The PDK used here is IHP SG13G2 with a modified .lib file: the timing, capacitance and power values were changed, while the .lef, .gds and wire RC files are unchanged. All results below are for the modified .lib, and differ from what the original PDK gives.

## config.mk

```make
export PLATFORM = ihp-sg13g2
export DESIGN_NAME = selector_temperatura_agua
export DESIGN_NICKNAME = d
export VERILOG_FILES = /design/src/rtl/temperatura_pkg.sv /design/src/rtl/antirrebote.sv /design/src/rtl/selector_temperatura_agua.sv
export SDC_FILE = /design/constraint.sdc
export NUM_CORES = 1
export LEC_CHECK = 0
export ABC_CLOCK_PERIOD_IN_PS = 1460
export BUFFER_PORTS_ARGS = -buffer_cell sg13g2_buf_1
export CORE_AREA = 25 25 143 146
export CTS_BUF_LIST = sg13g2_buf_8
export CTS_CLUSTER_SIZE = 6
export DETAILED_ROUTE_END_ITERATION = 8
export DIE_AREA = 0 0 168 171
export LIB_FILES = /design/modified/sg13g2_stdcell_typ_1p20V_25C.lib
export PLACE_DENSITY = 0.7
export SKIP_CTS_REPAIR_TIMING = 1
export SLEW_MARGIN = 20
export SYNTH_ARGS = -nofsm -noshare
export SYNTH_HDL_FRONTEND = slang
export SYNTH_HIERARCHICAL = 1
export SYNTH_SLANG_ARGS = --single-unit
```

## constraint.sdc

```tcl
create_clock -name iClk_Temperatura -period 1.46 [get_ports iClk_Temperatura]
set_clock_uncertainty 0.1 [all_clocks]
set_input_delay 0.073 -clock iClk_Temperatura [delete_from_list [all_inputs] [get_ports iClk_Temperatura]]
set_output_delay 0.073 -clock iClk_Temperatura [all_outputs]
set_load 0.005 [all_outputs]
```

## src/rtl/temperatura_pkg.sv

```systemverilog
`default_nettype none
// ============================================================================
// Module  : temperatura_pkg
// Brief   : Shared constants and default parameters for the water temperature
//           selector (Ambiente level and timing defaults).
// Rev     : 1.0 - initial release
// ============================================================================
package temperatura_pkg;

  // Level index that drives both valves open (mixed, ambient water)
  localparam int NIVEL_AMBIENTE = 0;

  // Default parameter values for selector_temperatura_agua
  localparam int DEF_N_LEVELS        = 4;
  localparam int DEF_DEBOUNCE_CYCLES = 50000;
  localparam int DEF_LONG_PRESS      = 2000000;
  localparam int DEF_PWM_DIV         = 1000;
  localparam int DEF_MODO_CIRCULAR   = 1;

  // Bits needed to hold any value in 0..maxVal, never less than one bit
  function automatic int anchoContador(input int maxVal);
    return (maxVal > 1) ? $clog2(maxVal + 1) : 1;
  endfunction

endpackage : temperatura_pkg
`default_nettype wire

```

## src/rtl/antirrebote.sv

```systemverilog
`default_nettype none
// ============================================================================
// Module  : antirrebote
// Brief   : Two-flop synchronizer followed by a consecutive-sample debouncer
//           for one raw mechanical button.
// Rev     : 1.0 - initial release
// ============================================================================
module antirrebote
  import temperatura_pkg::*;
#(
  parameter int DEBOUNCE_CYCLES = DEF_DEBOUNCE_CYCLES
) (
  input  logic clk,
  input  logic rst_n,
  input  logic i_boton,
  output logic o_estable
);

  localparam int CW = anchoContador(DEBOUNCE_CYCLES);
  // Last count value before the stable output is allowed to flip
  localparam logic [CW-1:0] c_CntFin = CW'(DEBOUNCE_CYCLES - 1);

  logic          r_sync1;
  logic          r_sync2;
  logic          r_estable;
  logic [CW-1:0] r_cnt;

  // Synchronize the raw button, then accept a change only after it persists
  always_ff @(posedge clk or negedge rst_n) begin
    if (!rst_n) begin
      r_sync1   <= 1'b0;
      r_sync2   <= 1'b0;
      r_estable <= 1'b0;
      r_cnt     <= '0;
    end else begin
      r_sync1 <= i_boton;
      r_sync2 <= r_sync1;
      if (r_sync2 != r_estable) begin
        if (r_cnt == c_CntFin) begin
          r_estable <= r_sync2;
          r_cnt     <= '0;
        end else begin
          r_cnt <= r_cnt + 1'b1;
        end
      end else begin
        // Any sample matching the accepted value restarts the run
        r_cnt <= '0;
      end
    end
  end

  assign o_estable = r_estable;

endmodule : antirrebote
`default_nettype wire

```

## src/rtl/selector_temperatura_agua.sv

```systemverilog
`default_nettype none
// ============================================================================
// Module  : selector_temperatura_agua
// Brief   : Two-button water temperature selector. Steps through N_LEVELS
//           levels, forces Ambiente on a long up press and time-mixes the
//           hot/cold valves according to the selected level.
// Rev     : 1.0 - initial release
// ============================================================================
module selector_temperatura_agua
  import temperatura_pkg::*;
#(
  parameter int N_LEVELS        = DEF_N_LEVELS,
  parameter int DEBOUNCE_CYCLES = DEF_DEBOUNCE_CYCLES,
  parameter int LONG_PRESS      = DEF_LONG_PRESS,
  parameter int PWM_DIV         = DEF_PWM_DIV,
  parameter int MODO_CIRCULAR   = DEF_MODO_CIRCULAR,
  parameter int LW              = $clog2(N_LEVELS)
) (
  input  logic          iClk_Temperatura,
  input  logic          iReset_Temperatura,
  input  logic          iBoton_Temperatura,
  input  logic          iBoton_Bajar,
  input  logic          iHabilitar,
  output logic [LW-1:0] iEstado_Temp,
  output logic          iAgua_Caliente,
  output logic          iAgua_Fria,
  output logic          iPulso_Temperatura
);

  localparam int SW = anchoContador(N_LEVELS - 3);
  localparam int HW = anchoContador(LONG_PRESS);
  localparam int DW = anchoContador(PWM_DIV - 1);

  localparam logic [LW-1:0] c_NivelAmb = LW'(NIVEL_AMBIENTE);
  localparam logic [LW-1:0] c_NivelMax = LW'(N_LEVELS - 1);
  localparam logic [SW-1:0] c_SlotMax  = SW'(N_LEVELS - 3);
  localparam logic [DW-1:0] c_DivMax   = DW'(PWM_DIV - 1);
  localparam logic [HW-1:0] c_HoldMax  = HW'(LONG_PRESS);
  localparam logic [HW-1:0] c_HoldDisp = HW'(LONG_PRESS - 1);

  logic          w_debSubir;
  logic          w_debBajar;
  logic          r_debSubirPrev;
  logic          r_debBajarPrev;
  logic          w_flancoSubir;
  logic          w_flancoBajar;
  logic          w_forzarAmb;
  logic [HW-1:0] r_hold;
  logic [LW-1:0] r_nivel;
  logic [LW-1:0] w_nivelSig;
  logic          r_pulso;
  logic [DW-1:0] r_div;
  logic [SW-1:0] r_slot;
  logic          w_calSig;
  logic          w_friaSig;
  logic          r_caliente;
  logic          r_fria;

  antirrebote #(
    .DEBOUNCE_CYCLES (DEBOUNCE_CYCLES)
  ) u_antirreboteSubir (
    .clk       (iClk_Temperatura),
    .rst_n     (iReset_Temperatura),
    .i_boton   (iBoton_Temperatura),
    .o_estable (w_debSubir)
  );

  antirrebote #(
    .DEBOUNCE_CYCLES (DEBOUNCE_CYCLES)
  ) u_antirreboteBajar (
    .clk       (iClk_Temperatura),
    .rst_n     (iReset_Temperatura),
    .i_boton   (iBoton_Bajar),
    .o_estable (w_debBajar)
  );

  assign w_flancoSubir = w_debSubir & ~r_debSubirPrev;
  assign w_flancoBajar = w_debBajar & ~r_debBajarPrev;
  // Fires on the single clock where the hold count reaches LONG_PRESS
  assign w_forzarAmb   = w_debSubir && (r_hold == c_HoldDisp);

  // Remember the debounced buttons for edge detection and count the up hold
  always_ff @(posedge iClk_Temperatura or negedge iReset_Temperatura) begin
    if (!iReset_Temperatura) begin
      r_debSubirPrev <= 1'b0;
      r_debBajarPrev <= 1'b0;
      r_hold         <= '0;
    end else begin
      r_debSubirPrev <= w_debSubir;
      r_debBajarPrev <= w_debBajar;
      if (!w_debSubir) begin
        r_hold <= '0;
      end else if (r_hold != c_HoldMax) begin
        r_hold <= r_hold + 1'b1;
      end
    end
  end

  // Next level: long press wins, simultaneous edges cancel, ends wrap or hold
  always_comb begin
    w_nivelSig = r_nivel;
    if (w_forzarAmb) begin
      w_nivelSig = c_NivelAmb;
    end else if (w_flancoSubir && !w_flancoBajar) begin
      if (r_nivel == c_NivelMax) begin
        w_nivelSig = (MODO_CIRCULAR != 0) ? c_NivelAmb : r_nivel;
      end else begin
        w_nivelSig = r_nivel + 1'b1;
      end
    end else if (w_flancoBajar && !w_flancoSubir) begin
      if (r_nivel == c_NivelAmb) begin
        w_nivelSig = (MODO_CIRCULAR != 0) ? c_NivelMax : r_nivel;
      end else begin
        w_nivelSig = r_nivel - 1'b1;
      end
    end
  end

  // Level register plus a one-clock pulse whenever it actually changes
  always_ff @(posedge iClk_Temperatura or negedge iReset_Temperatura) begin
    if (!iReset_Temperatura) begin
      r_nivel <= c_NivelAmb;
      r_pulso <= 1'b0;
    end else begin
      r_nivel <= w_nivelSig;
      r_pulso <= (w_nivelSig != r_nivel);
    end
  end

  // Mixing time base: divider ticks the slot index through N_LEVELS-2 slots
  always_ff @(posedge iClk_Temperatura or negedge iReset_Temperatura) begin
    if (!iReset_Temperatura) begin
      r_div  <= '0;
      r_slot <= '0;
    end else if (r_div == c_DivMax) begin
      r_div  <= '0;
      r_slot <= (r_slot == c_SlotMax) ? '0 : r_slot + 1'b1;
    end else begin
      r_div <= r_div + 1'b1;
    end
  end

  // Valve pattern: Ambiente opens both, otherwise hot for the first slots
  always_comb begin
    w_calSig  = 1'b0;
    w_friaSig = 1'b0;
    if (iHabilitar) begin
      if (r_nivel == c_NivelAmb) begin
        w_calSig  = 1'b1;
        w_friaSig = 1'b1;
      end else begin
        w_calSig  = (int'(r_slot) < (N_LEVELS - 1 - int'(r_nivel)));
        w_friaSig = ~w_calSig;
      end
    end
  end

  // Register the valve drives so outputs never see a combinational input path
  always_ff @(posedge iClk_Temperatura or negedge iReset_Temperatura) begin
    if (!iReset_Temperatura) begin
      r_caliente <= 1'b0;
      r_fria     <= 1'b0;
    end else begin
      r_caliente <= w_calSig;
      r_fria     <= w_friaSig;
    end
  end

  assign iEstado_Temp       = r_nivel;
  assign iAgua_Caliente     = r_caliente;
  assign iAgua_Fria         = r_fria;
  assign iPulso_Temperatura = r_pulso;

endmodule : selector_temperatura_agua
`default_nettype wire

```

## ihp-sg13g2_excerpts/config.mk

```make
# Some lines of ihp-sg13g2/config.mk
# A value set with ?= is a default, which the design's own settings replace.
export DONT_USE_CELLS += \
sg13g2_lgcp_1 \
sg13g2_sighold \
sg13g2_slgcp_1 \
sg13g2_dfrbp_2
export IO_PLACER_V ?= Metal2
export IO_PLACER_H ?= Metal3
export CORE_MARGIN ?= 17.5
export PLACE_DENSITY ?= 0.65
export MIN_ROUTING_LAYER    ?= Metal2
export MAX_ROUTING_LAYER    ?= Metal5
```

## ihp-sg13g2_excerpts/tech.lef

```lef
# Some lines of ihp-sg13g2/lef/sg13g2_tech.lef
LAYER Metal1
  TYPE ROUTING ;
  DIRECTION HORIZONTAL ;
  PITCH 0.42 ;
  WIDTH 0.16 ;
END Metal1
LAYER Metal2
  TYPE ROUTING ;
  DIRECTION VERTICAL ;
  PITCH 0.48 ;
  WIDTH 0.20 ;
END Metal2
LAYER Metal3
  TYPE ROUTING ;
  DIRECTION HORIZONTAL ;
  PITCH 0.42 ;
  WIDTH 0.20 ;
END Metal3
LAYER Metal4
  TYPE ROUTING ;
  DIRECTION VERTICAL ;
  PITCH 0.48 ;
  WIDTH 0.20 ;
END Metal4
LAYER Metal5
  TYPE ROUTING ;
  DIRECTION HORIZONTAL ;
  PITCH 0.42 ;
  WIDTH 0.20 ;
END Metal5
# Some lines of ihp-sg13g2/lef/sg13g2_stdcell.lef
SITE CoreSite
  CLASS CORE ;
  SIZE 0.48 BY 3.78 ;
END CoreSite
```

## ihp-sg13g2_excerpts/setRC.tcl

```tcl
# Some lines of ihp-sg13g2/setRC.tcl
# kohm/um and pF/um, for estimates until the routed wires are extracted.
set_layer_rc -layer Metal2 -resistance 2.53519E-03 -capacitance 1.69121E-04
set_layer_rc -layer Metal3 -resistance 1.54329E-03 -capacitance 1.82832E-04
set_layer_rc -layer Metal4 -resistance 6.31424E-04 -capacitance 1.66454E-04
set_layer_rc -layer Metal5 -resistance 6.84051E-04 -capacitance 8.57431E-05
set_wire_rc -signal -resistance 2.07259E-03 -capacitance 1.73072E-04
set_wire_rc -clock -resistance 2.48603E-03 -capacitance 1.44812E-04
```

## ihp-sg13g2_excerpts/modified/cells.lib

```liberty
/* modified .lib: these are not the original PDK's values */
/* Excerpt of the modified library that the flow read. It holds, for a selection of cell families,
   the type with the most total area after synthesis (run 1). It also covers part of the worst setup
   path after synthesis (run 1). Delay tables are given for some arcs of that path, cut to the rows
   and columns near its slews and loads. The other tables are samples, cut to their first index
   points. Other cells, attributes and tables are omitted. */
/* /design/modified/sg13g2_stdcell_typ_1p20V_25C.lib (modified) */
library (sg13g2_stdcell_typ_1p20V_25C) {
  delay_model : table_lookup;
  capacitive_load_unit (1,pf);
  leakage_power_unit : "1pW";
  time_unit : "1ns";
  voltage_unit : "1V";
  nom_voltage : 1.2;
  power_lut_template (POWER_7x7ds1) {
    variable_1 : input_transition_time;
    variable_2 : total_output_net_capacitance;
  }
  lu_table_template (TIMING_DELAY_7x7ds1) {
    variable_1 : input_net_transition;
    variable_2 : total_output_net_capacitance;
  }
  power_lut_template (passive_POWER_7x1ds1) {
    variable_1 : input_transition_time;
  }
  cell (sg13g2_a21oi_1) {
    area : 9.072;
    cell_leakage_power : 77.8444;
    pin (Y) {
      direction : "output";
      function : "!((A1*A2)+B1)";
      timing () {
        related_pin : "A2";
        timing_sense : negative_unate;
        timing_type : combinational;
        cell_rise (TIMING_DELAY_7x7ds1) {
          index_1 ("0.0186, 0.0966");
          index_2 ("0.001, 0.0234");
          values ( \
            "0.0417586, 0.141703", \
            "0.0631746, 0.166924" \
          );
        }
      }
    }
    pin (A1) {
      direction : "input";
      capacitance : 0.0039181;
    }
    pin (A2) {
      direction : "input";
      capacitance : 0.00396434;
    }
    pin (B1) {
      direction : "input";
      capacitance : 0.00374178;
    }
  }
  cell (sg13g2_and4_1) {
    area : 14.5152;
    cell_leakage_power : 82.0309;
    pin (X) {
      direction : "output";
      function : "(A*B*C*D)";
      timing () {
        related_pin : "A";
        timing_sense : positive_unate;
        timing_type : combinational;
        cell_rise (TIMING_DELAY_7x7ds1) {
          index_1 ("0.0186, 0.0966");
          index_2 ("0.001, 0.0234, 0.039");
          values ( \
            "0.0830616, 0.143555, 0.176819", \
            "0.105018, 0.166011, 0.199217" \
          );
        }
      }
    }
    pin (A) {
      direction : "input";
      capacitance : 0.00289112;
    }
    pin (B) {
      direction : "input";
      capacitance : 0.00304486;
    }
    pin (C) {
      direction : "input";
      capacitance : 0.00303925;
    }
    pin (D) {
      direction : "input";
      capacitance : 0.00304896;
    }
  }
  cell (sg13g2_buf_4) {
    area : 14.5152;
    pin (X) {
      direction : "output";
      function : "A";
      timing () {
        related_pin : "A";
        timing_sense : positive_unate;
        timing_type : combinational;
        cell_fall (TIMING_DELAY_7x7ds1) {
          index_1 ("0.0186, 0.0966");
          index_2 ("0.001, 0.0936, 0.156");
          values ( \
            "0.0468334, 0.0949845, 0.121544", \
            "0.0748838, 0.123791, 0.150469" \
          );
        }
      }
    }
    pin (A) {
      direction : "input";
      capacitance : 0.00351704;
    }
  }
  cell (sg13g2_buf_8) {
    area : 23.5872;
    cell_leakage_power : 491.81;
    pin (X) {
      direction : "output";
      function : "A";
    }
    pin (A) {
      direction : "input";
      capacitance : 0.00813749;
    }
  }
  cell (sg13g2_dfrbpq_1) {
    area : 48.9888;
    cell_leakage_power : 301.204;
    pin (Q) {
      direction : "output";
      function : "IQ";
      timing () {
        related_pin : "CLK";
        timing_sense : non_unate;
        timing_type : rising_edge;
        cell_rise (TIMING_DELAY_7x7ds1) {
          index_1 ("0.0186, 0.0966");
          index_2 ("0.001, 0.0234");
          values ( \
            "0.146933, 0.208263", \
            "0.18225, 0.24412" \
          );
        }
      }
    }
    pin (CLK) {
      direction : "input";
      capacitance : 0.00288047;
      internal_power () {
        rise_power (passive_POWER_7x1ds1) {
          index_1 ("0.0186, 0.0966");
          values ( \
            "0.0112677, 0.0108737" \
          );
        }
      }
    }
    pin (D) {
      direction : "input";
      capacitance : 0.0014764;
    }
    pin (RESET_B) {
      direction : "input";
      capacitance : 0.00529013;
    }
    ff (IQ,IQN) {
      clear : "RESET_B'";
      clocked_on : "CLK";
      next_state : "D";
    }
  }
  cell (sg13g2_inv_1) {
    area : 5.4432;
    cell_leakage_power : 59.223;
    pin (Y) {
      direction : "output";
      function : "!(A)";
      timing () {
        related_pin : "A";
        timing_sense : negative_unate;
        timing_type : combinational;
        cell_rise (TIMING_DELAY_7x7ds1) {
          index_1 ("0.0186, 0.0966");
          index_2 ("0.001, 0.0234");
          values ( \
            "0.0205647, 0.0848969", \
            "0.0398334, 0.127379" \
          );
        }
      }
    }
    pin (A) {
      direction : "input";
      capacitance : 0.00412913;
    }
  }
  cell (sg13g2_mux2_1) {
    area : 18.144;
    cell_leakage_power : 199.535;
    pin (X) {
      direction : "output";
      function : "(!S*A0)+(S*A1)";
      timing () {
        related_pin : "A0";
        timing_sense : positive_unate;
        timing_type : combinational;
        cell_rise (TIMING_DELAY_7x7ds1) {
          index_1 ("0.0186, 0.0966, 0.174");
          index_2 ("0.001, 0.0234");
          values ( \
            "0.055989, 0.106037", \
            "0.081157, 0.13144", \
            "0.0982836, 0.1492" \
          );
        }
      }
    }
    pin (A0) {
      direction : "input";
      capacitance : 0.00322544;
    }
    pin (A1) {
      direction : "input";
      capacitance : 0.00334615;
    }
    pin (S) {
      direction : "input";
      capacitance : 0.00585836;
    }
  }
  cell (sg13g2_nand4_1) {
    area : 10.8864;
    cell_leakage_power : 49.4488;
    pin (Y) {
      direction : "output";
      function : "!(A*B*C*D)";
      timing () {
        related_pin : "B";
        timing_sense : negative_unate;
        timing_type : combinational;
        cell_fall (TIMING_DELAY_7x7ds1) {
          index_1 ("0.0186, 0.0966, 0.174");
          index_2 ("0.001, 0.0234, 0.039");
          values ( \
            "0.0925902, 0.323957, 0.482992", \
            "0.126236, 0.365593, 0.525407", \
            "0.150197, 0.405074, 0.566063" \
          );
        }
      }
    }
    pin (A) {
      direction : "input";
      capacitance : 0.00292845;
    }
    pin (B) {
      direction : "input";
      capacitance : 0.00307055;
    }
    pin (C) {
      direction : "input";
      capacitance : 0.00308965;
    }
    pin (D) {
      direction : "input";
      capacitance : 0.00305933;
    }
  }
  cell (sg13g2_nor2_1) {
    area : 7.2576;
    cell_leakage_power : 58.8757;
    pin (Y) {
      direction : "output";
      function : "!(A+B)";
      timing () {
        related_pin : "A";
        timing_sense : negative_unate;
        timing_type : combinational;
        cell_rise (TIMING_DELAY_7x7ds1) {
          index_1 ("0.0186, 0.0966");
          index_2 ("0.001, 0.0234");
          values ( \
            "0.0377531, 0.155625", \
            "0.0590495, 0.183636" \
          );
        }
      }
      internal_power () {
        related_pin : "B";
        rise_power (POWER_7x7ds1) {
          index_1 ("0.0186, 0.0966");
          index_2 ("0.001, 0.0234, 0.039");
          values ( \
            "0.0025335, 0.00300736, 0.0030102", \
            "0.00243888, 0.00272008, 0.00276036" \
          );
        }
      }
    }
    pin (A) {
      direction : "input";
      capacitance : 0.00325353;
    }
    pin (B) {
      direction : "input";
      capacitance : 0.00312339;
    }
  }
  cell (sg13g2_o21ai_1) {
    area : 9.072;
    cell_leakage_power : 78.5168;
    pin (Y) {
      direction : "output";
      function : "!((A1+A2)*B1)";
      timing () {
        related_pin : "A1";
        timing_sense : negative_unate;
        timing_type : combinational;
        cell_rise (TIMING_DELAY_7x7ds1) {
          index_1 ("0.0186, 0.0966, 0.174");
          index_2 ("0.001, 0.0234");
          values ( \
            "0.0481259, 0.161011", \
            "0.0686508, 0.184343", \
            "0.0819965, 0.204311" \
          );
        }
      }
    }
    pin (A1) {
      direction : "input";
      capacitance : 0.00397843;
    }
    pin (A2) {
      direction : "input";
      capacitance : 0.00394191;
    }
    pin (B1) {
      direction : "input";
      capacitance : 0.00378736;
    }
  }
  cell (sg13g2_or3_1) {
    area : 12.7008;
    cell_leakage_power : 125.581;
    pin (X) {
      direction : "output";
      function : "(A+B+C)";
      timing () {
        related_pin : "A";
        timing_sense : positive_unate;
        timing_type : combinational;
        cell_fall (TIMING_DELAY_7x7ds1) {
          index_1 ("0.3294, 0.6408");
          index_2 ("0.001, 0.0234");
          values ( \
            "0.20249, 0.280405", \
            "0.239385, 0.323541" \
          );
        }
      }
    }
    pin (A) {
      direction : "input";
      capacitance : 0.00306119;
    }
    pin (B) {
      direction : "input";
      capacitance : 0.0029826;
    }
    pin (C) {
      direction : "input";
      capacitance : 0.00283563;
    }
  }
  cell (sg13g2_xnor2_1) {
    area : 14.5152;
    cell_leakage_power : 109.07;
    pin (Y) {
      direction : "output";
      function : "!(A^B)";
      timing () {
        related_pin : "A";
        timing_sense : non_unate;
        timing_type : combinational;
        cell_rise (TIMING_DELAY_7x7ds1) {
          index_1 ("0.0186, 0.0966, 0.174");
          index_2 ("0.001, 0.0234");
          values ( \
            "0.0603797, 0.206921", \
            "0.090951, 0.242627", \
            "0.109942, 0.273467" \
          );
        }
      }
      internal_power () {
        related_pin : "B";
        rise_power (POWER_7x7ds1) {
          index_1 ("0.0186, 0.0966, 0.174");
          index_2 ("0.001, 0.0234");
          values ( \
            "0.0058069, 0.00578277", \
            "0.00556075, 0.00567584", \
            "0.00556483, 0.00568601" \
          );
        }
      }
    }
    pin (A) {
      direction : "input";
      capacitance : 0.00697102;
    }
    pin (B) {
      direction : "input";
      capacitance : 0.0063095;
    }
  }
}
```

The following results are with the modified .lib, not the original.
== Yosys cells after proc, flatten, opt, wreduce, memory -nomap -nowiden ==
Index checks and enable logic that the tools add are counted.

* Register bits: 77
* Bits of input ports: 5

* Add/sub/neg operators: 8
* $lt $le $gt $ge: 1
* Eq/ne operators: 10
* Muxes and demuxes: 17
* Bitwise gates (word level): 5
* Reductions and logical operators: 8

{| class="wikitable"
|+ Operators by type and width
! kind !! count
|-
| 16-bit 2-to-1 mux || 4
|-
| 21-bit 2-to-1 mux || 2
|-
| 16-bit by 1-bit adder with 16-bit output (second input constant) || 2
|-
| 16-bit == test (second input constant) || 2
|-
| 21-bit by 1-bit adder with 21-bit output (second input constant) || 1
|-
| 21-bit == test (second input constant) || 1
|-
| 21-bit != test (second input constant) || 1
|-
| 10-bit by 1-bit adder with 10-bit output (second input constant) || 1
|-
| 10-bit == test (second input constant) || 1
|-
| 10-bit 2-to-1 mux || 1
|-
| 2-bit 2-to-1 mux || 5
|-
| 1-bit 2-to-1 mux || 5
|-
| 2-bit AND reduction || 2
|-
| 1-bit logical AND || 3
|-
| 2-bit by 3-bit less-than comparator with 1-bit output || 1
|-
| 1-bit inverter || 3
|-
| 2-bit by 2-bit subtractor with 3-bit output (first input constant) || 1
|-
| 2-bit by 1-bit adder with 2-bit output (second input constant) || 1
|-
| 1-bit bitwise AND || 2
|-
| 2-bit == test (second input constant) || 1
|-
| 1-bit zero test || 2
|-
| 2-bit zero test || 1
|-
| 1-bit != test || 2
|-
| 2-bit != test || 1
|-
| 3 further kinds || 3
|}

== Depth between registers and ports, before layout ==
Gate-level depths: netlist (run 1).

* Depth in word-level cells: 8
* Depth in mapped cells: 6
* Depth with buffers taken out: 4

== Hierarchy ==
Netlist (run 1), hierarchy kept.

{| class="wikitable"
|+ Modules (own cells, without submodules)
! module !! times used !! cells an instance !! area each (sq um)
|-
| selector_temperatura_agua || 1 || 194 || 3541.7
|-
| antirrebote || 2 || 85 || 1596.7
|}

== Worst setup path before layout (run 1) ==
Ideal clock, no wire load.

* Path type: reg-to-reg
* Start point: reg r_hold[1]
* End point: reg r_hold[18]
* Setup time: 0.112 ns
* Data arrival time: 1.048 ns
* Slack: 0.200 ns
* Cell stages (with the launch flop): 6
* Period minus slack after synthesis: 1.260 ns
* Cells stage by stage: dfrbpq_1 -> nand4_1 -> or3_1 -> buf_4 -> or3_1 -> a21oi_1

* Longest elaborated chain between the ends: 3
* Elaborated cells between the ends (all ways): 5
* Those cells by class: add/sub: 1; eq/ne: 2; mux: 2

{| class="wikitable"
|+ RTL lines
! element !! RTL line !! text
|-
| start: declaration || selector_temperatura_agua.sv:48 || <nowiki>logic [HW-1:0] r_hold;</nowiki>
|-
| start signal: assignment || selector_temperatura_agua.sv:94 || <nowiki>r_hold <= r_hold + 1'b1;</nowiki>
|-
| 21-bit by 1-bit adder with 21-bit output || selector_temperatura_agua.sv:94 ||
|-
| 21-bit 2-to-1 mux || selector_temperatura_agua.sv:93 || <nowiki>end else if (r_hold != c_HoldMax) begin</nowiki>
|-
| 21-bit 2-to-1 mux || selector_temperatura_agua.sv:91 || <nowiki>if (!w_debSubir) begin</nowiki>
|}

Several ways; a longest one is shown, not always the timed one. The select of a mux whose other input is x is not followed.
A chain may end at the register's enable or synchronous reset.

== Worst setup path in the final report (run 1) ==
* Start point: reg r_hold[8]
* End point: reg r_hold[20]

Same word-level chain as after synthesis.

== The excerpt's cells in the synthesized netlist (run 1) ==
{| class="wikitable"
|+ Cells by type
! cell type !! count !! area (sq um)
|-
| dfrbpq_1 || 77 || 3772.1
|-
| xnor2_1 || 34 || 493.5
|-
| nor2_1 || 53 || 384.7
|-
| nand4_1 || 19 || 206.8
|-
| o21ai_1 || 17 || 154.2
|-
| or3_1 || 9 || 114.3
|-
| a21oi_1 || 12 || 108.9
|-
| buf_8 || 3 || 70.8
|-
| and4_1 || 4 || 58.1
|-
| inv_1 || 10 || 54.4
|-
| mux2_1 || 3 || 54.4
|-
| buf_4 || 2 || 29.0
|-
| types not in the excerpt (16) || 121 || 1233.8
|-
| all cells || 364 || 6735.1
|}

== Worst setup path after synthesis (run 1), arc by arc ==
Ideal clock, no wire load.

* Path type: reg-to-reg
* Clock arrival at the launching flip-flop: 0.0000 ns

{| class="wikitable"
|+ Arc by arc
! cell type !! timing arc !! transitions !! input transition (ns) !! fanout !! load (pF) !! cell delay (ns) !! arrival at the output (ns)
|-
| dfrbpq_1 || CLK to Q || rise to rise || 0.0000 || 6 || 0.0220 || 0.1958 || 0.1958
|-
| nand4_1 || B to Y || rise to fall || 0.0918 || 6 || 0.0222 || 0.3503 || 0.5461
|-
| or3_1 || A to X || fall to fall || 0.3554 || 3 || 0.0092 || 0.2344 || 0.7805
|-
| buf_4 || A to X || fall to fall || 0.0563 || 10 || 0.0358 || 0.0786 || 0.8591
|-
| or3_1 || B to X || fall to fall || 0.0320 || 1 || 0.0039 || 0.1398 || 0.9989
|-
| a21oi_1 || A2 to Y || fall to rise || 0.0382 || 1 || 0.0015 || 0.0492 || 1.0482
|}

* Data arrival time: 1.0482 ns
* Data required time: 1.2478 ns
* Slack: 0.1996 ns

The following results are with the modified .lib, not the original.
==> results of run 1 <==
==> final timing paths <==
path                                                     startpoint                                     end  slack [ns]  cells after the start
setup reg to reg                              r_hold[8]$_DFFE_PN0P_                  r_hold[20]$_DFFE_PN0P_        0.17                      5
min in group iClk_Temperatura  u_antirreboteBajar/r_sync1$_DFF_PN0_    u_antirreboteBajar/r_sync2$_DFF_PN0_        0.08                      0
hold reg to reg                u_antirreboteBajar/r_sync1$_DFF_PN0_    u_antirreboteBajar/r_sync2$_DFF_PN0_        0.08                      0
max in group asynchronous                        iReset_Temperatura                  r_hold[19]$_DFFE_PN0P_        0.82                      3
hold / removal                                   iReset_Temperatura  u_antirreboteSubir/r_cnt[10]$_DFF_PN0_        0.05                      1
setup / recovery                              r_hold[8]$_DFFE_PN0P_                  r_hold[20]$_DFFE_PN0P_        0.17                      5
==> layer usage <==
| metal | vias to the layer above | GRT usage [%] | part of all wire [%] | wire, µm |
|---|---|---|---|---|
| Metal5 | - | 0 | 0 | 0 |
| Metal1 | 1430 | - | - | - |
| Metal4 | 0 | 0 | 2.1 | 184 |
| Metal2 | 1216 | 11.84 | 53 | 4731 |
| Metal3 | 35 | 7.284 | 45 | 3987 |
==> state kept, by name, summed over array words and instances, names as in the netlist, 2 cells and up <==
name,count
iEstado_Temp,2
r_div,10
r_hold,21
u_antirreboteBajar/r_cnt,16
u_antirreboteSubir/r_cnt,16
==> cells in the final DEF, fill, tap and decap left out <==
cell type,count
and2_1,3
and4_1,4
nor3_2,1
mux2_1,3
buf_1,35
a21oi_1,12
a21o_1,3
nand4_1,19
dlygate4sd3_1,3
dfrbpq_1,77
inv_1,13
buf_8,17
nor2_1,53
nand3_1,22
or4_2,1
or4_1,3
nand2_1,21
nand3b_1,4
or3_1,9
and3_1,4
buf_2,2
o21ai_1,17
nor3_1,10
nor2b_1,3
or2_1,1
nor4_1,19
nand2b_1,4
xor2_1,15
xnor2_1,34
==> where the power goes <==
part           internal [µW]  switching [µW]
Clock                    753             532
Combinational           19.1            44.5
Sequential              2930            13.7
Total                   3700             590
==> worst max-delay path, cell delays in order, from the launching register on <==
cell and delay, ns:
dfrbpq_1 0.22, nand4_1 0.29, or3_1 0.22, buf_1 0.11
or3_1 0.16, a21oi_1 0.06
==> cells by family (layout without fill, tap and decap cells) <==
kind of cell	Yosys count	after routing	share of synthesized area, %
AO/OA/AOI/OAI	32	32	4.472
XOR/XNOR	49	49	10.56
buffers and inverters	22	70	3.044
flip-flops	77	77	56.01
multiplexers	3	3	0.8082
AND/OR/NAND/NOR	181	181	25.11
==> stage by stage <==
stage / cell area (µm²) / hold WS (ns)
final: 7323 / 0.05312
after global routing: 7323 / 0.04974
after CTS: 7274 / -0.1299
after detailed placement: 6857 / 0.04368
after global placement: 6857 / 0.04596
after floorplan: 6735 / 0.003296
==> layout make-up <==
cell class	instances	area [µm²]	area share, %
inverter	10	54.43	0.7433
timing repair buffer	40	321.1	4.386
multi-input combinational	265	2758	37.66
sequential	77	3772	51.51
clock buffer	17	401.0	5.476
clock inverter	3	16.33	0.2230
==> impl_metrics.ini, run 1 <==
[sta]
max_slew.worst_pin.slew_ns = 0.2772
period_share_pct = 88.02
final_critical_path_setup_slack_ns = 0.1749
final_max_slew_viol_count = 0
max-slew-margin-rel_pct = 88.94
finalHoldViolations = 0
setup_viol = 0
drv_fanout = 1
achievable_frequency_mhz = 778.1
rsz0062_at_grt = no
final.setup.tns_ns = 0
layout_min_cycle_time_ns = 1.285

[place]
post-place-ws_ns = 0.1949
detailed_place_hpwl_um = 6467
numPlacedInstances = 389
finalWeightedCongestion = 0.4829
portBuffers = 9

[cts]
clk_path_buf_depth = 2
cts_tree = built
root_buffer = buf_8
clk-insertion-delay-late_ns = 0.16
numCtsBuffers = 17
cts.reportedPaths.clkPinSlew_ns = 0.02
htree_levels = 4
cts_num_sinks = 77

[floorplanning]
n_tap_cell = 0
die_h_um = 171
row_count = 31
io_pins = 10
design.die.area_um2 = 28730
start_util_pct = 49.07
die_w_um = 168
placeableCoreArea_um2 = 13720

[outcome]
result_of_the_run = finished, violations left
violations = fanout limit

[drt]
drtAntennaViolNets = 0
dr.pass1.iters = 4
drt_first_iter_violations = 91
drt-wirelength-per-cell_um = 21.61
totalWireLength_um = 8903
num_vias = 2681
detail_route.drc_violations = 0
avgViaCountPerCell = 6.507

[yosys]
syn-num-nets = 369
ys_top_cells_by_count = 77 x dfrbpq_1, 53 x nor2_1, 34 x xnor2_1, 22 x nand3_1, 21 x nand2_1
synth_cells = 364
synth_cell_type_count = 28
ys.flop_type = dfrbpq_1
sequential_to_total_area_share_from_yosys_stat_pct = 56.01
yosys.area.top_type = dfrbpq_1
yosys.cell_count.top_type = dfrbpq_1
synthesis.area_um2 = 6735
ys_warn_count = 5
synth-seq-cells = 77
avgSynthCellArea_um2 = 18.50
post-synth-top-area-fraction_pct = 56.01
yosys-top-cells-area = dfrbpq_1 56%, xnor2_1 7.3%, nor2_1 5.7%

[worst_setup_path]
worst_path_required_time_ns = 1.40
cp-end-kind = flip-flop
worstPathArrival_ns = 1.23
critical_path.startpoint_type = flip-flop
worstSetupPathType = reg -> reg
timing.critical_path.fanout_max = 8

[flow_run]
cap_viol_max_count = 0

[global_route]
grt_pass1_vias = 2714
globalRouteTotalUtil_pct = 4.643
grt_first_pass_wirelength_um = 15720
grt_antenna_before_repair = 0
gr_ovfl_total = 0
grt_max_degree = 17

[cells_and_area]
post-route-util_pct = 53.36
p_r_area_growth_vs_syn_pct = 8.728
n_fill_cell = 735
finish.cell_count_without_fillers = 412
insertedDiodeCount = 0
drive_above_1_share_pct = 5.097
finalNetCount = 416

[power]
worst_ir_drop_vdd_v = 0.008946
p_leak_uw = 0.4511
power.density_cell_area_nw_per_um2 = 585.5
total_power_uw = 4288

[worst_hold_path]
hold_path_class = in -> async
No activity file was read; power rests on OpenSTA's default activity.
==> run 2: changes to the inputs <==
--- a/config.mk
+++ b/config.mk
@@ -5,7 +5,7 @@
 export SDC_FILE = /design/constraint.sdc
 export NUM_CORES = 1
 export LEC_CHECK = 0
-export ABC_CLOCK_PERIOD_IN_PS = 1460
+export ABC_CLOCK_PERIOD_IN_PS = 1610
 export BUFFER_PORTS_ARGS = -buffer_cell sg13g2_buf_1
 export CORE_AREA = 25 25 143 146
 export CTS_BUF_LIST = sg13g2_buf_8
@@ -13,10 +13,11 @@
 export DETAILED_ROUTE_END_ITERATION = 8
 export DIE_AREA = 0 0 168 171
 export LIB_FILES = /design/modified/sg13g2_stdcell_typ_1p20V_25C.lib
-export PLACE_DENSITY = 0.7
+export PLACE_DENSITY = 0.75
 export SKIP_CTS_REPAIR_TIMING = 1
 export SLEW_MARGIN = 20
 export SYNTH_ARGS = -nofsm -noshare
 export SYNTH_HDL_FRONTEND = slang
 export SYNTH_HIERARCHICAL = 1
 export SYNTH_SLANG_ARGS = --single-unit
+export TNS_END_PERCENT = 1
==> constraint.sdc (replaced) <==
create_clock -name iClk_Temperatura -period 1.61 [get_ports iClk_Temperatura]
set_clock_uncertainty 0.1 [all_clocks]
set_input_delay 0.0805 -clock iClk_Temperatura [delete_from_list [all_inputs] [get_ports iClk_Temperatura]]
set_output_delay 0.0805 -clock iClk_Temperatura [all_outputs]
set_load 0.005 [all_outputs]
The following results are with the modified .lib, not the original.
==> impl_metrics.ini, run 2 (synthesized netlist as in run 1, its figures left out) <==
[cells_and_area]
p_r_area_growth_vs_syn_pct = 8.324
drive_above_1_share_pct = 5.392
finalNetCount = 412
post-route-util_pct = 53.16
largest_register_ffs = 21
insertedDiodeCount = 0
largest_register = r_hold
reg.largest.list = r_hold (21), u_antirreboteBajar/r_cnt (16), u_antirreboteSubir/r_cnt (16)
mostFrequentLayoutCell = dfrbpq_1
final_cell_mix = 77 x dfrbpq_1, 53 x nor2_1, 34 x xnor2_1
n_fill_cell = 739

[floorplanning]
die_h_um = 171
design.die.area_um2 = 28730
die_w_um = 168
n_tap_cell = 0
io_pins = 10
start_util_pct = 49.07
placeableCoreArea_um2 = 13720
row_count = 31

[global_route]
gr_ovfl_total = 0
grt_antenna_before_repair = 0
globalRouteTotalUtil_pct = 4.619
grt_pass1_vias = 2723
grt_first_pass_wirelength_um = 15750
grt_max_degree = 17

[sta]
final.setup.tns_ns = 0
achievable_frequency_mhz = 752.2
final_max_slew_viol_count = 0
max_slew.worst_pin.slew_ns = 0.3421
rsz0062_at_grt = no
max-slew-margin-rel_pct = 86.36
finalHoldViolations = 0
period_share_pct = 82.57
setup_viol = 0
drv_fanout = 1
layout_min_cycle_time_ns = 1.329

[worst_setup_path]
worstPathArrival_ns = 1.27
worstSetupPathType = reg -> reg
timing.critical_path.fanout_max = 6
critical_path.most_common_cell = nor4_1
r2r_setup_slack_ns = 0.28
worst_path_required_time_ns = 1.55
critical-path-top-delay-family = simple AND/OR/NAND/NOR gates
worstReg2RegStart = r_hold[12]$_DFFE_PN0P_
cp.buffers_inverters = 0
max_stage_delay_ns = 0.35
r2r_end = iPulso_Temperatura$_DFF_PN0_
cell_breakdown_of_the_critical_path = nor4_1 -> nand4_1 -> nor4_1 -> mux2_1
cells_on_worst_reg2reg_path = 4
critical_path.startpoint_type = flip-flop
cpMaxStageDelayCell = nor4_1
cp-end-kind = flip-flop

[cts]
clk-insertion-delay-late_ns = 0.16
cts_num_sinks = 77
htree_levels = 4
clk_path_buf_depth = 2
cts_tree = built
cts.reportedPaths.clkPinSlew_ns = 0.02
numCtsBuffers = 17
root_buffer = buf_8

[drt]
dr.pass1.iters = 4
wl_metal2_um = 5056
totalWireLength_um = 9186
dr_wl_metal4_um = 169
num_vias = 2662
drt_first_iter_violations = 165
detail_route.drc_violations = 0
avgViaCountPerCell = 6.525
drt-wirelength-per-cell_um = 22.51
route.metal3.wl_um = 3956
drtAntennaViolNets = 0

[power]
p_leak_uw = 0.4508
clockPowerShare_pct = 29.9
power.internal_uw = 3353
share_seq_of_total_power_pct = 68.6
power.density_cell_area_nw_per_um2 = 532.8
worst_ir_drop_vdd_v = 0.006259
p_sw_uw = 534.3
p_sw_share_pct = 13.74
power.share.combinational_pct = 1.5

[place]
detailed_place_hpwl_um = 6571
finalWeightedCongestion = 0.4897
portBuffers = 9

[worst_hold_path]
hold_path_class = in -> async

[flow_run]
cap_viol_max_count = 0

[outcome]
violations = fanout limit
result_of_the_run = finished, violations left
[run 2: cell types whose count changed in the layout (fill, tap and decap cells not counted), sizes merged]
cell  before  now
buf       54   50
[run 2: cell type report]
class,instances,area (µm²),share of cell area (%)
Sequential cell,77,3772,51.70
Multi-Input combinational cell,265,2758,37.80
Clock buffer,17,401.0,5.496
Timing Repair Buffer,36,293.9,4.029
Inverter,10,54.43,0.7461
Clock inverter,3,16.33,0.2238
[run 2: worst max path at each step]
stage | start | end | slack [ns] | cells past startpoint
floorplan | r_hold[1]$_DFFE_PN0P_ | r_hold[18]$_DFFE_PN0P_ | 0.35 | 5
global placement | r_hold[8]$_DFFE_PN0P_ | r_hold[19]$_DFFE_PN0P_ | 0.32 | 5
detailed placement | r_hold[8]$_DFFE_PN0P_ | r_hold[16]$_DFFE_PN0P_ | 0.29 | 5
CTS | r_hold[8]$_DFFE_PN0P_ | r_hold[16]$_DFFE_PN0P_ | 0.29 | 5
global route | r_hold[12]$_DFFE_PN0P_ | iPulso_Temperatura$_DFF_PN0_ | 0.16 | 4
finish | r_hold[12]$_DFFE_PN0P_ | iPulso_Temperatura$_DFF_PN0_ | 0.28 | 4
[run 2: worst register-to-register path, delay by kind of cell, from the launching register on]
| kind | cells | stage delay, ns |
|---|---|---|
| and+or+nand+nor | 3 | 0.75 |
| DFF | 1 | 0.21 |
| muxes | 1 | 0.17 |
[run 2: layer usage]
layer   global-route usage [%]  part of all wire (%)
Metal3                   7.019                    43
Metal5                       0                 0.044
Metal2                   12.02                    55
Metal4                 0.06357                   1.8
[run 2: stage by stage]
| step | hold WS, ns | power [µW] | setup WS [ns] | area [µm²] | cells |
|---|---|---|---|---|---|
| 2_1_floorplan | 0.01080 | 2698 | 0.3496 | 6735 | 364 |
| 4_1_cts | -0.1236 | 3907 | 0.2877 | 7247 | 405 |
| 5_1_grt | 0.04025 | 3987 | 0.1570 | 7296 | 408 |
| 3_5_place_dp | 0.05007 | 2737 | 0.2939 | 6829 | 385 |
| 3_3_place_gp | 0.05122 | 2735 | 0.3216 | 6829 | 385 |
| 6_report | 0.03538 | 3888 | 0.2805 | 7296 | 408 |
[run 2: power by group through the flow]
stage	combinational (µW)	sequential [µW]	clock, µW
floorplan	16.3	2680	0
global route	65.1	2670	1260
detailed placement	55.2	2680	0
global placement	53.9	2680	0
finish	57.6	2670	1160
CTS	55.6	2670	1190
==> run 3: changes to the inputs <==
--- a/config.mk
+++ b/config.mk
@@ -5,7 +5,7 @@
 export SDC_FILE = /design/constraint.sdc
 export NUM_CORES = 1
 export LEC_CHECK = 0
-export ABC_CLOCK_PERIOD_IN_PS = 1610
+export ABC_CLOCK_PERIOD_IN_PS = 1100
 export BUFFER_PORTS_ARGS = -buffer_cell sg13g2_buf_1
 export CORE_AREA = 25 25 143 146
 export CTS_BUF_LIST = sg13g2_buf_8
@@ -13,7 +13,7 @@
 export DETAILED_ROUTE_END_ITERATION = 8
 export DIE_AREA = 0 0 168 171
 export LIB_FILES = /design/modified/sg13g2_stdcell_typ_1p20V_25C.lib
-export PLACE_DENSITY = 0.75
+export PLACE_DENSITY = 0.78
 export SKIP_CTS_REPAIR_TIMING = 1
 export SLEW_MARGIN = 20
 export SYNTH_ARGS = -nofsm -noshare
==> constraint.sdc (replaced) <==
create_clock -name iClk_Temperatura -period 1.1 [get_ports iClk_Temperatura]
set_clock_uncertainty 0.1 [all_clocks]
set_input_delay 0.055 -clock iClk_Temperatura [delete_from_list [all_inputs] [get_ports iClk_Temperatura]]
set_output_delay 0.055 -clock iClk_Temperatura [all_outputs]
set_load 0.005 [all_outputs]
The following results are with the modified .lib, not the original.
==> impl_metrics.ini, run 3 (synthesized netlist as in run 1, its figures left out) <==
[global_route]
grt_antenna_before_repair = 0
gr_ovfl_total = 0
grt_pass1_vias = 2975
globalRouteTotalUtil_pct = 5.256
grt_max_degree = 17
grt_first_pass_wirelength_um = 17600

[sta]
rsz0062_at_grt = yes
layout_min_cycle_time_ns = 1.099
drv_fanout = 1
finalHoldViolations = 0
fin_worst_hold_slack_ns = 0.07347
achievable_frequency_mhz = 910.0
max_slew.worst_pin.slew_ns = 0.2854
setup_viol = 0
period_share_pct = 99.90
final.setup.tns_ns = 0
final_max_slew_viol_count = 0
max-slew-margin-rel_pct = 88.62

[floorplanning]
die_h_um = 171
design.die.area_um2 = 28730
row_count = 31
die_w_um = 168
placeableCoreArea_um2 = 13720
n_tap_cell = 0
start_util_pct = 49.07
io_pins = 10

[worst_setup_path]
cp-end-kind = flip-flop
worstSetupPathType = reg -> reg
worstPathArrival_ns = 1.04
r2r_setup_slack_ns = 0.001
critical_path.startpoint_type = flip-flop
timing.critical_path.fanout_max = 2
cell_breakdown_of_the_critical_path = nand4_1 -> buf_1 -> buf_2 -> nor3_2 -> buf_2 -> buf_1 -> nand3b_1 -> a21oi_1
cpMaxStageDelayCell = dfrbpq_2
worst_path_required_time_ns = 1.04
max_stage_delay_ns = 0.17

[outcome]
result_of_the_run = finished, violations left
violations = fanout limit

[flow_run]
cap_viol_max_count = 0

[cells_and_area]
largest_register_ffs = 21
drive_above_1_share_pct = 12.27
reg.largest.list = r_hold (21), u_antirreboteBajar/r_cnt (16), u_antirreboteSubir/r_cnt (16)
mostFrequentLayoutCell = buf_1
post-route-util_pct = 58.74
insertedDiodeCount = 0
p_r_area_growth_vs_syn_pct = 19.69
finalNetCount = 481
n_fill_cell = 698
finish.cell_count_without_fillers = 489
largest_register = r_hold
final_cell_mix = 82 x buf_1, 68 x dfrbpq_1, 53 x nor2_1

[place]
detailed_place_hpwl_um = 7406
portBuffers = 9
numPlacedInstances = 441
finalWeightedCongestion = 0.4858

[drt]
totalWireLength_um = 10560
dr.pass1.iters = 4
detail_route.drc_violations = 0
drt-wirelength-per-cell_um = 21.60
drt_first_iter_violations = 212
num_vias = 3015
drtAntennaViolNets = 0
avgViaCountPerCell = 6.166

[cts]
cts_num_sinks = 77
htree_levels = 4
cts_tree = built
root_buffer = buf_8
clk-insertion-delay-late_ns = 0.16
clk_path_buf_depth = 2
cts.reportedPaths.clkPinSlew_ns = 0.02
numCtsBuffers = 17

[worst_hold_path]
hold_path_class = in -> async

[power]
power.density_cell_area_nw_per_um2 = 723.6
p_leak_uw = 0.4045
worst_ir_drop_vdd_v = 0.01000
run 3: changes by cell type in the layout (fill, tap and decap cells not counted), sizes merged:
| cell | change |
|---|---|
| buf | +69 |
| inv | +12 |
run 3: stage by stage:
stage,power (µW),worst slack [ns],cell area [µm²]
6_report,5833,0.001094,8061
3_5_place_dp,4023,-0.03192,7290
5_1_grt,5979,-0.04914,8061
4_1_cts,5862,-0.04875,7773
3_3_place_gp,4018,-0.007108,7290
2_1_floorplan,3949,-0.1099,6751
run 3: worst paths after layout:
path | from | to | cells past startpoint
worst max-delay path | r_hold[10]$_DFFE_PN0P_ | r_hold[17]$_DFFE_PN0P_ | 8
worst min-delay path | iReset_Temperatura | r_hold[9]$_DFFE_PN0P_ | 1
worst max register to register | r_hold[10]$_DFFE_PN0P_ | r_hold[17]$_DFFE_PN0P_ | 8
worst min register to register | u_antirreboteSubir/r_sync1$_DFF_PN0_ | u_antirreboteSubir/r_sync2$_DFF_PN0_ | 0
max in group asynchronous | iReset_Temperatura | r_hold[18]$_DFFE_PN0P_ | 3
min in group iClk_Temperatura | u_antirreboteSubir/r_sync1$_DFF_PN0_ | u_antirreboteSubir/r_sync2$_DFF_PN0_ | 0
run 3: critical path: cells and delay by family, from the launching register on:
kind	cells	cell delay, ns
compound gates	1	0.07
buf+inv	4	0.28
simple gates	3	0.36
flops	1	0.17
run 3: layer usage:
| layer | up-vias | share of wire (%) | track usage (%) | wire length, µm |
|---|---|---|---|---|
| Metal3 | 84 | 40 | 7.405 | 4201 |
| Metal4 | 0 | 3.6 | 0 | 385 |
| Metal5 | - | 0 | 0 | 0 |
| Metal2 | 1353 | 57 | 14.51 | 5975 |
| Metal1 | 1578 | - | - | - |
run 3: area by class of cell:
class                      instances  area [µm²]  share of cell area (%)
timing repair buffer             105       865.5                   10.74
inverter                          10       54.43                  0.6752
clock buffer                      17       401.0                   4.974
multi-input combinational        265        2870                   35.61
sequential                        77        3788                   47.00
clock inverter                    15       81.65                   1.013
run 3: report_power, final:
group | internal [µW] | switching (µW)
registers | 3880 | 12.1
clock network | 1020 | 804
logic | 36.6 | 70.7
total | 4950 | 887
